$ cat src/rtl/store_write_buffer.sv
// Posted-store FIFO between the core data port and data memory, with a
// youngest-match forwarding lookup so loads never observe stale memory.
module store_write_buffer #(
    parameter int DEPTH = 4,
    parameter int AW    = 32,
    parameter int DW    = 32
) (
    input  logic                     clk,
    input  logic                     reset,
    input  logic                     memwrite,
    input  logic [AW-1:0]            dataadr,
    input  logic [DW-1:0]            writedata,
    output logic                     stall,
    output logic                     mem_valid,
    input  logic                     mem_ready,
    output logic [AW-1:0]            mem_addr,
    output logic [DW-1:0]            mem_wdata,
    input  logic [AW-1:0]            lookup_addr,
    output logic                     fwd_hit,
    output logic [DW-1:0]            fwd_data,
    output logic [$clog2(DEPTH):0]   count,
    output logic                     empty,
    output logic                     full
);
    localparam int PW = $clog2(DEPTH);
    localparam int CW = PW + 1;

    logic [AW-1:0] addr_q [DEPTH];
    logic [DW-1:0] data_q [DEPTH];
    logic [PW-1:0] wr_ptr;
    logic [PW-1:0] rd_ptr;
    logic [CW-1:0] count_q;
    logic          push;
    logic          pop;

    // Memory handshake: the head transfers on a rising edge where mem_valid and
    // mem_ready are both high; while mem_valid is high and mem_ready low the head
    // (mem_addr/mem_wdata) is held stable. Push only looks at full, never mem_ready.
    assign empty     = (count_q == '0);
    assign full      = (count_q == CW'(DEPTH));
    assign count     = count_q;
    assign stall     = memwrite & full;
    assign push      = memwrite & ~full;
    assign mem_valid = ~empty;
    assign pop       = mem_valid & mem_ready;
    assign mem_addr  = empty ? '0 : addr_q[rd_ptr];
    assign mem_wdata = empty ? '0 : data_q[rd_ptr];

    always_ff @(posedge clk) begin
        if (!reset) begin
            wr_ptr  <= '0;
            rd_ptr  <= '0;
            count_q <= '0;
        end else begin
            if (push) begin
                wr_ptr <= wr_ptr + 1'b1;
            end
            if (pop) begin
                rd_ptr <= rd_ptr + 1'b1;
            end
            case ({push, pop})
                2'b10:   count_q <= count_q + 1'b1;
                2'b01:   count_q <= count_q - 1'b1;
                default: count_q <= count_q;
            endcase
        end
    end

    // Entry payloads need no reset: validity comes only from rd_ptr and count.
    always_ff @(posedge clk) begin
        if (push) begin
            addr_q[wr_ptr] <= dataadr;
            data_q[wr_ptr] <= writedata;
        end
    end

    // Walk valid entries oldest to youngest so the last match is the youngest.
    always_comb begin
        logic [PW-1:0] idx;
        fwd_hit  = 1'b0;
        fwd_data = '0;
        idx      = '0;
        for (int k = 0; k < DEPTH; k++) begin
            idx = rd_ptr + PW'(k);
            if ((CW'(k) < count_q) && (addr_q[idx][AW-1:2] == lookup_addr[AW-1:2])) begin
                fwd_hit  = 1'b1;
                fwd_data = data_q[idx];
            end
        end
    end
endmodule

$ cat config.mk
export PLATFORM = asap7
export DESIGN_NAME = store_write_buffer
export DESIGN_NICKNAME = d
export VERILOG_FILES = /design/src/rtl/store_write_buffer.sv
export SDC_FILE = /design/constraint.sdc
export NUM_CORES = 1
export LEC_CHECK = 0
export ABC_AREA = 0
export BUFFER_PORTS_ARGS = -buffer_cell BUFx2_ASAP7_75t_R
export CELL_PAD_IN_SITES_DETAIL_PLACEMENT = 2
export CELL_PAD_IN_SITES_GLOBAL_PLACEMENT = 2
export CORE_UTILIZATION = 39
export CORNER = BC
export DETAILED_ROUTE_END_ITERATION = 16
export PLACE_DENSITY_LB_ADDON = 0.1
export SETUP_SLACK_MARGIN = 40.0
export SLEW_MARGIN = 20
export SYNTH_ARGS = -nofsm -noshare
export SYNTH_HDL_FRONTEND = slang
export SYNTH_SLANG_ARGS = --single-unit
$ cat constraint.sdc
# times in ps, capacitances in fF
create_clock -name clk -period 370 [get_ports clk]
set_input_delay 55.5 -clock clk [delete_from_list [all_inputs] [get_ports clk]]
set_output_delay 55.5 -clock clk [all_outputs]
set_load 1 [all_outputs]
==> results of run 1 <==
[worst paths after layout]
check	startpoint	endpoint	slack (ps)	cells after the start
setup / recovery	rd_ptr[0]$_SDFFE_PN0P_	fwd_data[17]	-127	14
setup reg to reg	count[2]$_SDFFE_PN0P_	data_q[3][3]$_DFFE_PP_	78	8
hold reg to reg	data_q[0][27]$_DFFE_PP_	data_q[0][27]$_DFFE_PP_	50	2
hold / removal	dataadr[3]	addr_q[2][3]$_DFFE_PP_	4	2
[through the flow]
| step | area, µm² | std cells | util | total power, mW | setup slack [ps] |
|---|---|---|---|---|---|
| 2_1_floorplan | 326 | 2892 | - | 6.33 | 21.5 |
| 6_report | 382 | 3525 | 0.463 | 8.83 | -127 |
| 3_5_place_dp | 358 | 3396 | 0.434 | 7.56 | -41.2 |
| 4_1_cts | 376 | 3503 | 0.456 | 8.72 | -117 |
| 5_1_grt | 382 | 3525 | 0.463 | 9.09 | -134 |
| 3_3_place_gp | 358 | 3396 | 0.434 | 7.48 | -40.5 |
[cells by family after synthesis]
logic type	Yosys count	share of synthesized area
flops	265	0.238
compound gates	1097	0.353
xor+xnor	71	0.0351
simple gates	1047	0.289
buf+inv	412	0.0843
[registers in the layout (all words and copies together), names as in the netlist, named ones only]
signal,count
wr_ptr,2
count,3
rd_ptr,2
addr_q,128
data_q,128
[cells in the final DEF (no fill, tap or decap), types with 4 or more instances in the layout]
master,n
OR5x1,5
BUFx12,4
BUFx12f,30
XOR2x2,18
AOI22x1,20
OA21x2,98
AO221x1,38
AND4x1,43
OR4x1,7
AND3x1,60
AND5x1,14
AO22x2,33
AOI211x1,10
AOI21x1,74
DFFHQNx1,260
BUFx16f,17
NOR2x1,349
BUFx4f,12
AO21x2,17
BUFx6f,71
OR3x1,50
OA211x2,192
NAND2x1,213
AO22x1,7
AND2x4,4
BUFx3,261
XNOR2x2,53
OAI21x1,14
AND2x2,253
INVx1,135
AO21x1,552
NAND2x2,6
OAI22x1,11
AO32x1,9
OR2x2,24
NAND3x1,6
BUFx2,231
OA22x2,14
[power by group through the flow]
stage / Clock, mW / Combinational (mW) / Sequential, mW
2_1_floorplan: 0 / 4.23 / 2.10
3_3_place_gp: 0 / 5.33 / 2.16
3_5_place_dp: 0 / 5.39 / 2.17
4_1_cts: 1.05 / 5.54 / 2.13
5_1_grt: 1.08 / 5.85 / 2.16
6_report: 1.04 / 5.66 / 2.13
[cell type report]
cell class | count | area [µm²]
fillers | 5665 | 442
well taps | 266 | 7.76
clock buffers | 27 | 7.45
flip-flops and latches | 265 | 77.4
clock inverters | 5 | 1.25
inverters | 139 | 6.28
repair buffers | 608 | 60.2
multi-input cells | 2215 | 221
[per-layer routing]
| metal | up-vias | GRT usage | wire [µm] |
|---|---|---|---|
| M1 | 10800 | - | - |
| M2 | 16500 | 0.292 | 4260 |
| M3 | 1334 | 0.327 | 6310 |
| M4 | 241 | 0.0214 | 707 |
| M5 | 2 | 0.0265 | 337 |
| M6 | 2 | 0 | 0 |
| M7 | - | 0.000232 | 1 |
[timing repair]
item                                    in CTS  in global routing
setup buffers                               12                 10
endpoints found under the hold margin      197                  5
gates cloned                                10                  7
endpoints found under the setup margin      88                 83
pin swaps                                    6                 10
hold buffers                                53                  4
resized for setup                           71                103
==> results.yml, run 1 <==
outcome:
  run_status: "complete, but fails checks"
  violations: "negative setup slack"
setup_path:
  critPathMaxStageDelay_ps: 53
  required_ps: 315
  cp_max_fo: 13
  cp-start-kind: "register"
  crit_arrival_ps: 442
  critical_path.cell_chain: "BUFx12f, BUFx12f, BUFx6f, AND2x2, AOI21x1, OAI22x1, OR4x1, AO211x2, OR4x1, OR5x2, BUFx6f, OA21x2, AO22x2, BUFx2"
  crit_slowest_cell: "DFFHQNx3"
  crit_path_end_kind: "output pin"
  crit_family: "simple AND/OR/NAND/NOR gates"
  path_buf_inv: 5
  crit_type: "register to output pin"
synth:
  ys.warnings.count: 1
  synthFlopType: "DFFHQNx1"
  ys_types: 43
  synthCells: 2892
  synth_top_area_frac: 0.238
  syn_nets: 2992
  synth_common_cells: "AO21x1, NOR2x1, DFFHQNx1"
  synthesis.area_um2: 325
  yosysMostFrequentCell: "AO21x1"
  synth_seq_cells: 265
  ys_top_cells_by_area: "DFFHQNx1, AO21x1, NOR2x1, AND2x2, OA211x2"
  async_flop_share: 0
  yosys.area.top_type: "DFFHQNx1"
  seq_area_frac_synth: 0.238
  synth.avg_cell_area_um2: 0.112
power_and_ir_drop:
  power.density_nw_per_um2: 23100
  peakVddDrop_mv: 7.18
  switching_share: 0.400
  p_comb_frac: 0.641
  seq_power_share: 0.241
  p_leak_nw: 276
  clockPowerShare: 0.117
  p_int_mw: 5.30
  p_sw_mw: 3.53
timing:
  drv_slew: 0
  finClkSkew_ps: 8.31
  fin_tns_setup_ps: -4358
  whs_ps: 4.16
  finalHoldViolations: 0
  finalCritPeriodShare: 1.34
  rsz0062_at_grt: "true"
  tightest_slew_ps: 214
  max_freq_mhz: 2010
  setup_viol: 57
  timing.final.ws_setup_ps: -127
  slew_headroom: 0.333
  min_period_ps: 497
run:
  cap_viol_max_count: 0
cells_and_area:
  drive_above_1_share: 0.423
  n_antenna_cell: 0
  nNetsFinal: 3347
  syn_to_final_growth_pct: 17.6
floorplan:
  io_pins: 204
  start_util: 0.394
  die_h_um: 30.8
  coreArea_um2: 824
  rows: 106
  die_area_um2: 952
  die_w_um: 30.8
global_routing:
  overflow: 0
  grt_max_degree: 127
  grt_pass1_vias: 27600
  grt_use_total: 0.140
  grt_pass1_wl_um: 16700
clock_tree:
  cts.sinks: 265
  clkTransAtPathRegs_ps: 14
  root_buffer: "BUFx8"
  clk_latency_ps: 72
  cts_max_level: 1
  cts_buffer_depth: 3
  numCtsBuffers: 18
  cts_tree: "done"
routing:
  routed_wl_um: 11600
  drc_errors: 0
  ant_nets: 0
  wire_per_inst_um: 3.29
  viasPerCell: 8.19
  vias: 28900
  drtIter0Drc: 680
  drt_pass1_iterations: 4
min_path:
  hp-class: "input port to register"
placed_design:
  hpwlAfterDp_um: 8480
  port-buffer-count: 201
  gp_congestion: 0.654
No activity file was read; power rests on OpenSTA's default activity.
==> run 2, diff against run 1 <==
--- a/config.mk
+++ b/config.mk
@@ -7,9 +7,9 @@
 export LEC_CHECK = 0
 export ABC_AREA = 0
 export BUFFER_PORTS_ARGS = -buffer_cell BUFx2_ASAP7_75t_R
-export CELL_PAD_IN_SITES_DETAIL_PLACEMENT = 2
-export CELL_PAD_IN_SITES_GLOBAL_PLACEMENT = 2
-export CORE_UTILIZATION = 39
+export CELL_PAD_IN_SITES_DETAIL_PLACEMENT = 0
+export CELL_PAD_IN_SITES_GLOBAL_PLACEMENT = 1
+export CORE_UTILIZATION = 48
 export CORNER = BC
 export DETAILED_ROUTE_END_ITERATION = 16
 export PLACE_DENSITY_LB_ADDON = 0.1
==> run 2 against run 1 <==
The run still ends with negative setup slack unresolved. Fmax up 2.3%. Total power fell by 3.1%. Die area decreased by 18%. Via count down 2.2%. Sequential share of layout area grew 0.47 points.
==> results.yml, run 2 (same netlist as run 1, synthesis figures left out) <==
routing:
  wl_m2_um: 3530
  wire_per_inst_um: 2.87
  routed_wl_um: 9870
  vias: 28200
  ant_nets: 0
  viasPerCell: 8.20
  drtIter0Drc: 594
  drc_errors: 0
  dr_wl_m4_um: 951
  wl_m3_um: 5000
  drt_pass1_iterations: 4
clock_tree:
  cts_tree: "done"
  numCtsBuffers: 17
  cts_max_level: 1
  root_buffer: "BUFx8"
  cts_buffer_depth: 3
  clkTransAtPathRegs_ps: 15
  clk_latency_ps: 69
  cts.sinks: 265
run:
  cap_viol_max_count: 0
setup_path:
  rrSetupSlack_ps: 90
  crit_type: "register to output pin"
  crit_arrival_ps: 430
  cp-start-kind: "register"
  crit_path_end_kind: "output pin"
  reg2reg_to: "data_q[1][7]$_DFFE_PP_"
  required_ps: 315
  cp_max_fo: 31
  reg2reg_depth: 8
  reg2reg_from: "count[2]$_SDFFE_PN0P_"
floorplan:
  coreArea_um2: 673
  start_util: 0.482
  die_h_um: 28.0
  rows: 96
  io_pins: 204
  die_w_um: 28.0
  die_area_um2: 784
placed_design:
  pre_cts_slack_ps: -30.9
  gp_congestion: 0.649
  hpwlAfterDp_um: 7310
  port-buffer-count: 201
  dp_cells: 3362
cells_and_area:
  final_util: 0.554
  n_antenna_cell: 0
  final_common_cell: "AO21x1"
  layoutNonFillerInstCount: 3441
  final_cell_mix: "AO21x1, NOR2x1, DFFHQNx1"
  drive_above_1_share: 0.416
  syn_to_final_growth_pct: 14.9
  nNetsFinal: 3289
global_routing:
  grt_max_degree: 79
  grt_use_total: 0.146
  grt_pass1_vias: 25400
  grt_pass1_wl_um: 14500
  overflow: 0
min_path:
  hold_start: "writedata[8]"
  min_path_cells: 2
  min_to: "data_q[2][8]$_DFFE_PP_"
  hp-class: "input port to register"
timing:
  max_freq_mhz: 2060
  timing.final.ws_setup_ps: -116
  finClkSkew_ps: 6.33
  finalCritPeriodShare: 1.31
  finalHoldViolations: 0
  drv_slew: 0
  rsz0062_at_grt: "true"
  fin_tns_setup_ps: -3751
  slew_headroom: 0.371
  tightest_slew_ps: 201
  min_period_ps: 486
  setup_viol: 33
outcome:
  run_status: "complete, but fails checks"
  violations: "negative setup slack"
power_and_ir_drop:
  p_leak_nw: 265
  power_mw: 8.56
  peakVddDrop_mv: 9.16
  power.density_nw_per_um2: 23000
[run 2: worst max-delay path, stage by stage, from the launching register on]
cell and delay, ps:
DFFHQNx3 57, BUFx6f 21, AND2x4 26, AO21x1 19, AO22x1 20, OA21x2 18, OR4x1 24, OR5x1 31
OR5x2 49, BUFx6f 21, OA21x2 16, AO22x2 18, BUFx2 14
[run 2: stage by stage]
| step | cell area (µm²) | hold WS (ps) |
|---|---|---|
| after floorplan | 326 | 47.5 |
| after global placement | 356 | 49.4 |
| after global routing | 373 | 0.204 |
| after CTS | 369 | 0.0815 |
| final | 373 | 3.71 |
| after detailed placement | 356 | 49.1 |
[run 2: worst max path at each step]
stage | start | endpoint | slack [ps] | depth (start not counted)
final | rd_ptr[0]$_SDFFE_PN0P_ | fwd_data[4] | -116 | 12
after global routing | rd_ptr[0]$_SDFFE_PN0P_ | fwd_data[10] | -120 | 13
after CTS | rd_ptr[0]$_SDFFE_PN0P_ | fwd_data[10] | -107 | 12
after detailed placement | rd_ptr[0]$_SDFFE_PN0P_ | fwd_data[10] | -31 | 13
after global placement | rd_ptr[0]$_SDFFE_PN0P_ | fwd_data[31] | -28 | 13
after floorplan | rd_ptr[0]$_SDFFE_PN0P_ | fwd_data[10] | 22 | 12
[run 2: what timing repair did]
| item | 4_1_cts | 5_1_grt |
|---|---|---|
| endpoints found under the setup margin | 74 | 81 |
| hold endpoints to repair | 101 | 18 |
| hold buffers | 31 | 9 |
| setup buffers | 3 | 0 |
| resized for setup | 62 | 83 |
| gates cloned | 6 | 0 |
| pin swaps | 1 | 55 |
[run 2: cell type report]
class                   count  area (µm²)
repair buffers            551        52.3
inverters                 139        6.23
clock inverters             3       0.292
fillers                  3783         300
well taps                 241        7.03
clock buffers              27        7.09
multi-input cells        2215         223
flip-flops and latches    265        77.4
[run 2: layer usage]
metal,part of all wire,track usage,vias to the layer above
M7,0.00020,0,-
M6,0.00030,0,2
M5,0.039,0.0355,4
M4,0.096,0.0295,278
M3,0.51,0.317,1903
M2,0.36,0.320,15400
M1,-,-,10700
[run 2: power by group]
| group | switching, mW | leakage (nW) | internal (mW) |
|---|---|---|---|
| Combinational | 2.51 | 216 | 2.95 |
| Sequential | 0.478 | 41.4 | 1.67 |
| Clock | 0.416 | 7.20 | 0.541 |
==> run 3, diff against run 2 <==
--- a/config.mk
+++ b/config.mk
@@ -9,7 +9,7 @@
 export BUFFER_PORTS_ARGS = -buffer_cell BUFx2_ASAP7_75t_R
 export CELL_PAD_IN_SITES_DETAIL_PLACEMENT = 0
 export CELL_PAD_IN_SITES_GLOBAL_PLACEMENT = 1
-export CORE_UTILIZATION = 48
+export CORE_UTILIZATION = 47
 export CORNER = BC
 export DETAILED_ROUTE_END_ITERATION = 16
 export PLACE_DENSITY_LB_ADDON = 0.1
==> run 3 against run 2 <==
The flow still finishes with violations (negative setup slack). Global-route usage down 0.17 points. Fmax decreased by 0.12%. Cell count grew 1.0%. Via count is 0.61% higher. Combinational power increased by 2%. Cell area rose by 1.6%. Worst setup slack lost 0.60 ps. Register-to-register slack hardly changed. Clock skew is 0.73 ps higher. Critical path type unchanged. Highest routed layer is now M5.
==> results.yml, run 3 (same netlist as run 1, synthesis figures left out) <==
cells_and_area:
  nNetsFinal: 3322
  final-seq-area_um2: 77.4
  syn_to_final_growth_pct: 16.8
  layoutNonFillerInstCount: 3476
  n_fill_cell: 3798
  multiInputGateArea_um2: 223
  final_util: 0.552
  drive_above_1_share: 0.427
  final_common_cell: "AO21x1"
  n_antenna_cell: 0
  final_cell_mix: "AO21x1, NOR2x1, BUFx3"
  stdcell_area_um2: 379
routing:
  wire_per_inst_um: 2.91
  vias: 28400
  drt_pass1_iterations: 4
  routed_wl_um: 10100
  drtIter0Drc: 743
  viasPerCell: 8.17
  drc_errors: 0
  ant_nets: 0
setup_path:
  critPathMaxStageDelay_ps: 79
  crit_slowest_cell: "OA211x2"
  crit_arrival_ps: 431
  crit_path_end_kind: "output pin"
  cp-start-kind: "register"
  reg2reg_to: "data_q[3][14]$_DFFE_PP_"
  path_buf_inv: 4
  cp_max_fo: 96
  setup.worst_path.end: "fwd_data[4]"
  crit_family: "compound AO/OA/AOI/OAI gates"
  critical_path.cell_chain: "INVx3, BUFx3, BUFx6f, OA211x2, AO21x1, AND4x1, AO221x1, AO22x2, BUFx2"
  reg2reg_from: "count[2]$_SDFFE_PN0P_"
  cp_num_cells: 9
  worst_setup_path_startpoint: "rd_ptr[1]$_SDFFE_PN0P_"
  crit_type: "register to output pin"
  rrSetupSlack_ps: 89
  required_ps: 315
  reg2reg_depth: 8
outcome:
  violations: "negative setup slack"
  run_status: "complete, but fails checks"
timing:
  min_period_ps: 487
  fin_tns_setup_ps: -3632
  tightest_slew_ps: 241
  drv_slew: 0
  rsz0062_at_grt: "true"
  setup_viol: 33
  finalCritPeriodShare: 1.31
  max_freq_mhz: 2060
  timing.final.ws_setup_ps: -117
  whs_ps: 1.14
  finClkSkew_ps: 7.06
  slew_headroom: 0.248
  finalHoldViolations: 0
power_and_ir_drop:
  p_int_mw: 5.24
  clockPowerShare: 0.111
  seq_power_share: 0.246
  power.density_nw_per_um2: 22900
  switching_share: 0.397
  p_leak_nw: 273
  power_mw: 8.69
  peakVddDrop_mv: 6.80
  p_sw_mw: 3.46
  p_comb_frac: 0.643
global_routing:
  grt_pass1_vias: 24900
  grt_pass1_wl_um: 14400
  overflow: 0
  grt_use_total: 0.144
  grt_max_degree: 97
min_path:
  hp-class: "input port to register"
placed_design:
  placed_area_um2: 357
  dp_cells: 3377
  gp_congestion: 0.660
  port-buffer-count: 201
  hpwlAfterDp_um: 7320
  pre_cts_slack_ps: -33.3
clock_tree:
  cts_max_level: 1
  cts_tree: "done"
  cts_buffer_depth: 3
  numCtsBuffers: 17
  clkTransAtPathRegs_ps: 18
  clk_latency_ps: 70
  cts.sinks: 265
  root_buffer: "BUFx8"
floorplan:
  die_h_um: 28.3
  coreArea_um2: 687
  die_area_um2: 800
  start_util: 0.472
  die_w_um: 28.3
  rows: 97
  io_pins: 204
run:
  cap_viol_max_count: 0
run 3: changes by cell type in the layout (fill, tap and decap cells not counted), moves of 6 or more:
cell / delta
BUFx3: +27
BUFx12f: +14
BUFx2: -8
NAND2x1: -7
NAND2x2: +7
AO21x1: -6
AO21x2: +6
run 3: worst min path at each step:
| stage | slack, ps | depth (start not counted) | endpoint | from |
|---|---|---|---|---|
| 2_1_floorplan | 47 | 2 | wr_ptr[0]$_SDFFE_PN0P_ | wr_ptr[0]$_SDFFE_PN0P_ |
| 3_3_place_gp | 50 | 2 | data_q[0][4]$_DFFE_PP_ | data_q[0][4]$_DFFE_PP_ |
| 3_5_place_dp | 49 | 2 | data_q[0][11]$_DFFE_PP_ | data_q[0][11]$_DFFE_PP_ |
| 4_1_cts | 0.4 | 2 | data_q[2][8]$_DFFE_PP_ | writedata[8] |
| 5_1_grt | 0.3 | 2 | data_q[0][18]$_DFFE_PP_ | writedata[18] |
| 6_report | 1 | 2 | data_q[2][4]$_DFFE_PP_ | writedata[4] |
run 3: repair_timing:
item | in CTS | in global routing
setup buffers | 2 | 7
endpoints found under the setup margin | 65 | 82
resized for setup | 94 | 116
cloned | 7 | 9
pin swaps | 24 | 48
hold buffers | 43 | 1
endpoints found under the hold margin | 143 | 4
run 3: worst register-to-register path: stages, from the launching register on:
cell and delay (ps):
DFFHQNx2 50, BUFx3 19, INVx1 8, AND3x1 28, OR3x1 31, NOR2x2 46, BUFx3 56, NOR2x1 18
AO21x1 13
run 3: layout make-up:
class                           count  share of cell area
Clock buffer                       23              0.0174
Clock inverter                      7             0.00335
Inverter                          139              0.0165
Multi-Input combinational cell   2215               0.589
Sequential cell                   265               0.204
Tap cell                          243              0.0187
Timing Repair Buffer              584               0.151
run 3: routing by layer:
| metal | part of all wire | wire length (µm) | track usage |
|---|---|---|---|
| M3 | 0.52 | 5250 | 0.324 |
| M6 | 0 | 0 | 0 |
| M2 | 0.36 | 3640 | 0.316 |
| M5 | 0.028 | 286 | 0.0240 |
| M7 | 0 | 0 | 0 |
| M4 | 0.093 | 939 | 0.0265 |
run 3: power by group through the flow:
stage                     sequential (mW)  combinational [mW]  clock [mW]
after floorplan                      2.10                4.23           0
after global placement               2.16                5.26           0
after detailed placement             2.16                5.29           0
after CTS                            2.13                5.42       0.977
after global routing                 2.16                5.76        1.01
final                                2.14                5.59       0.968
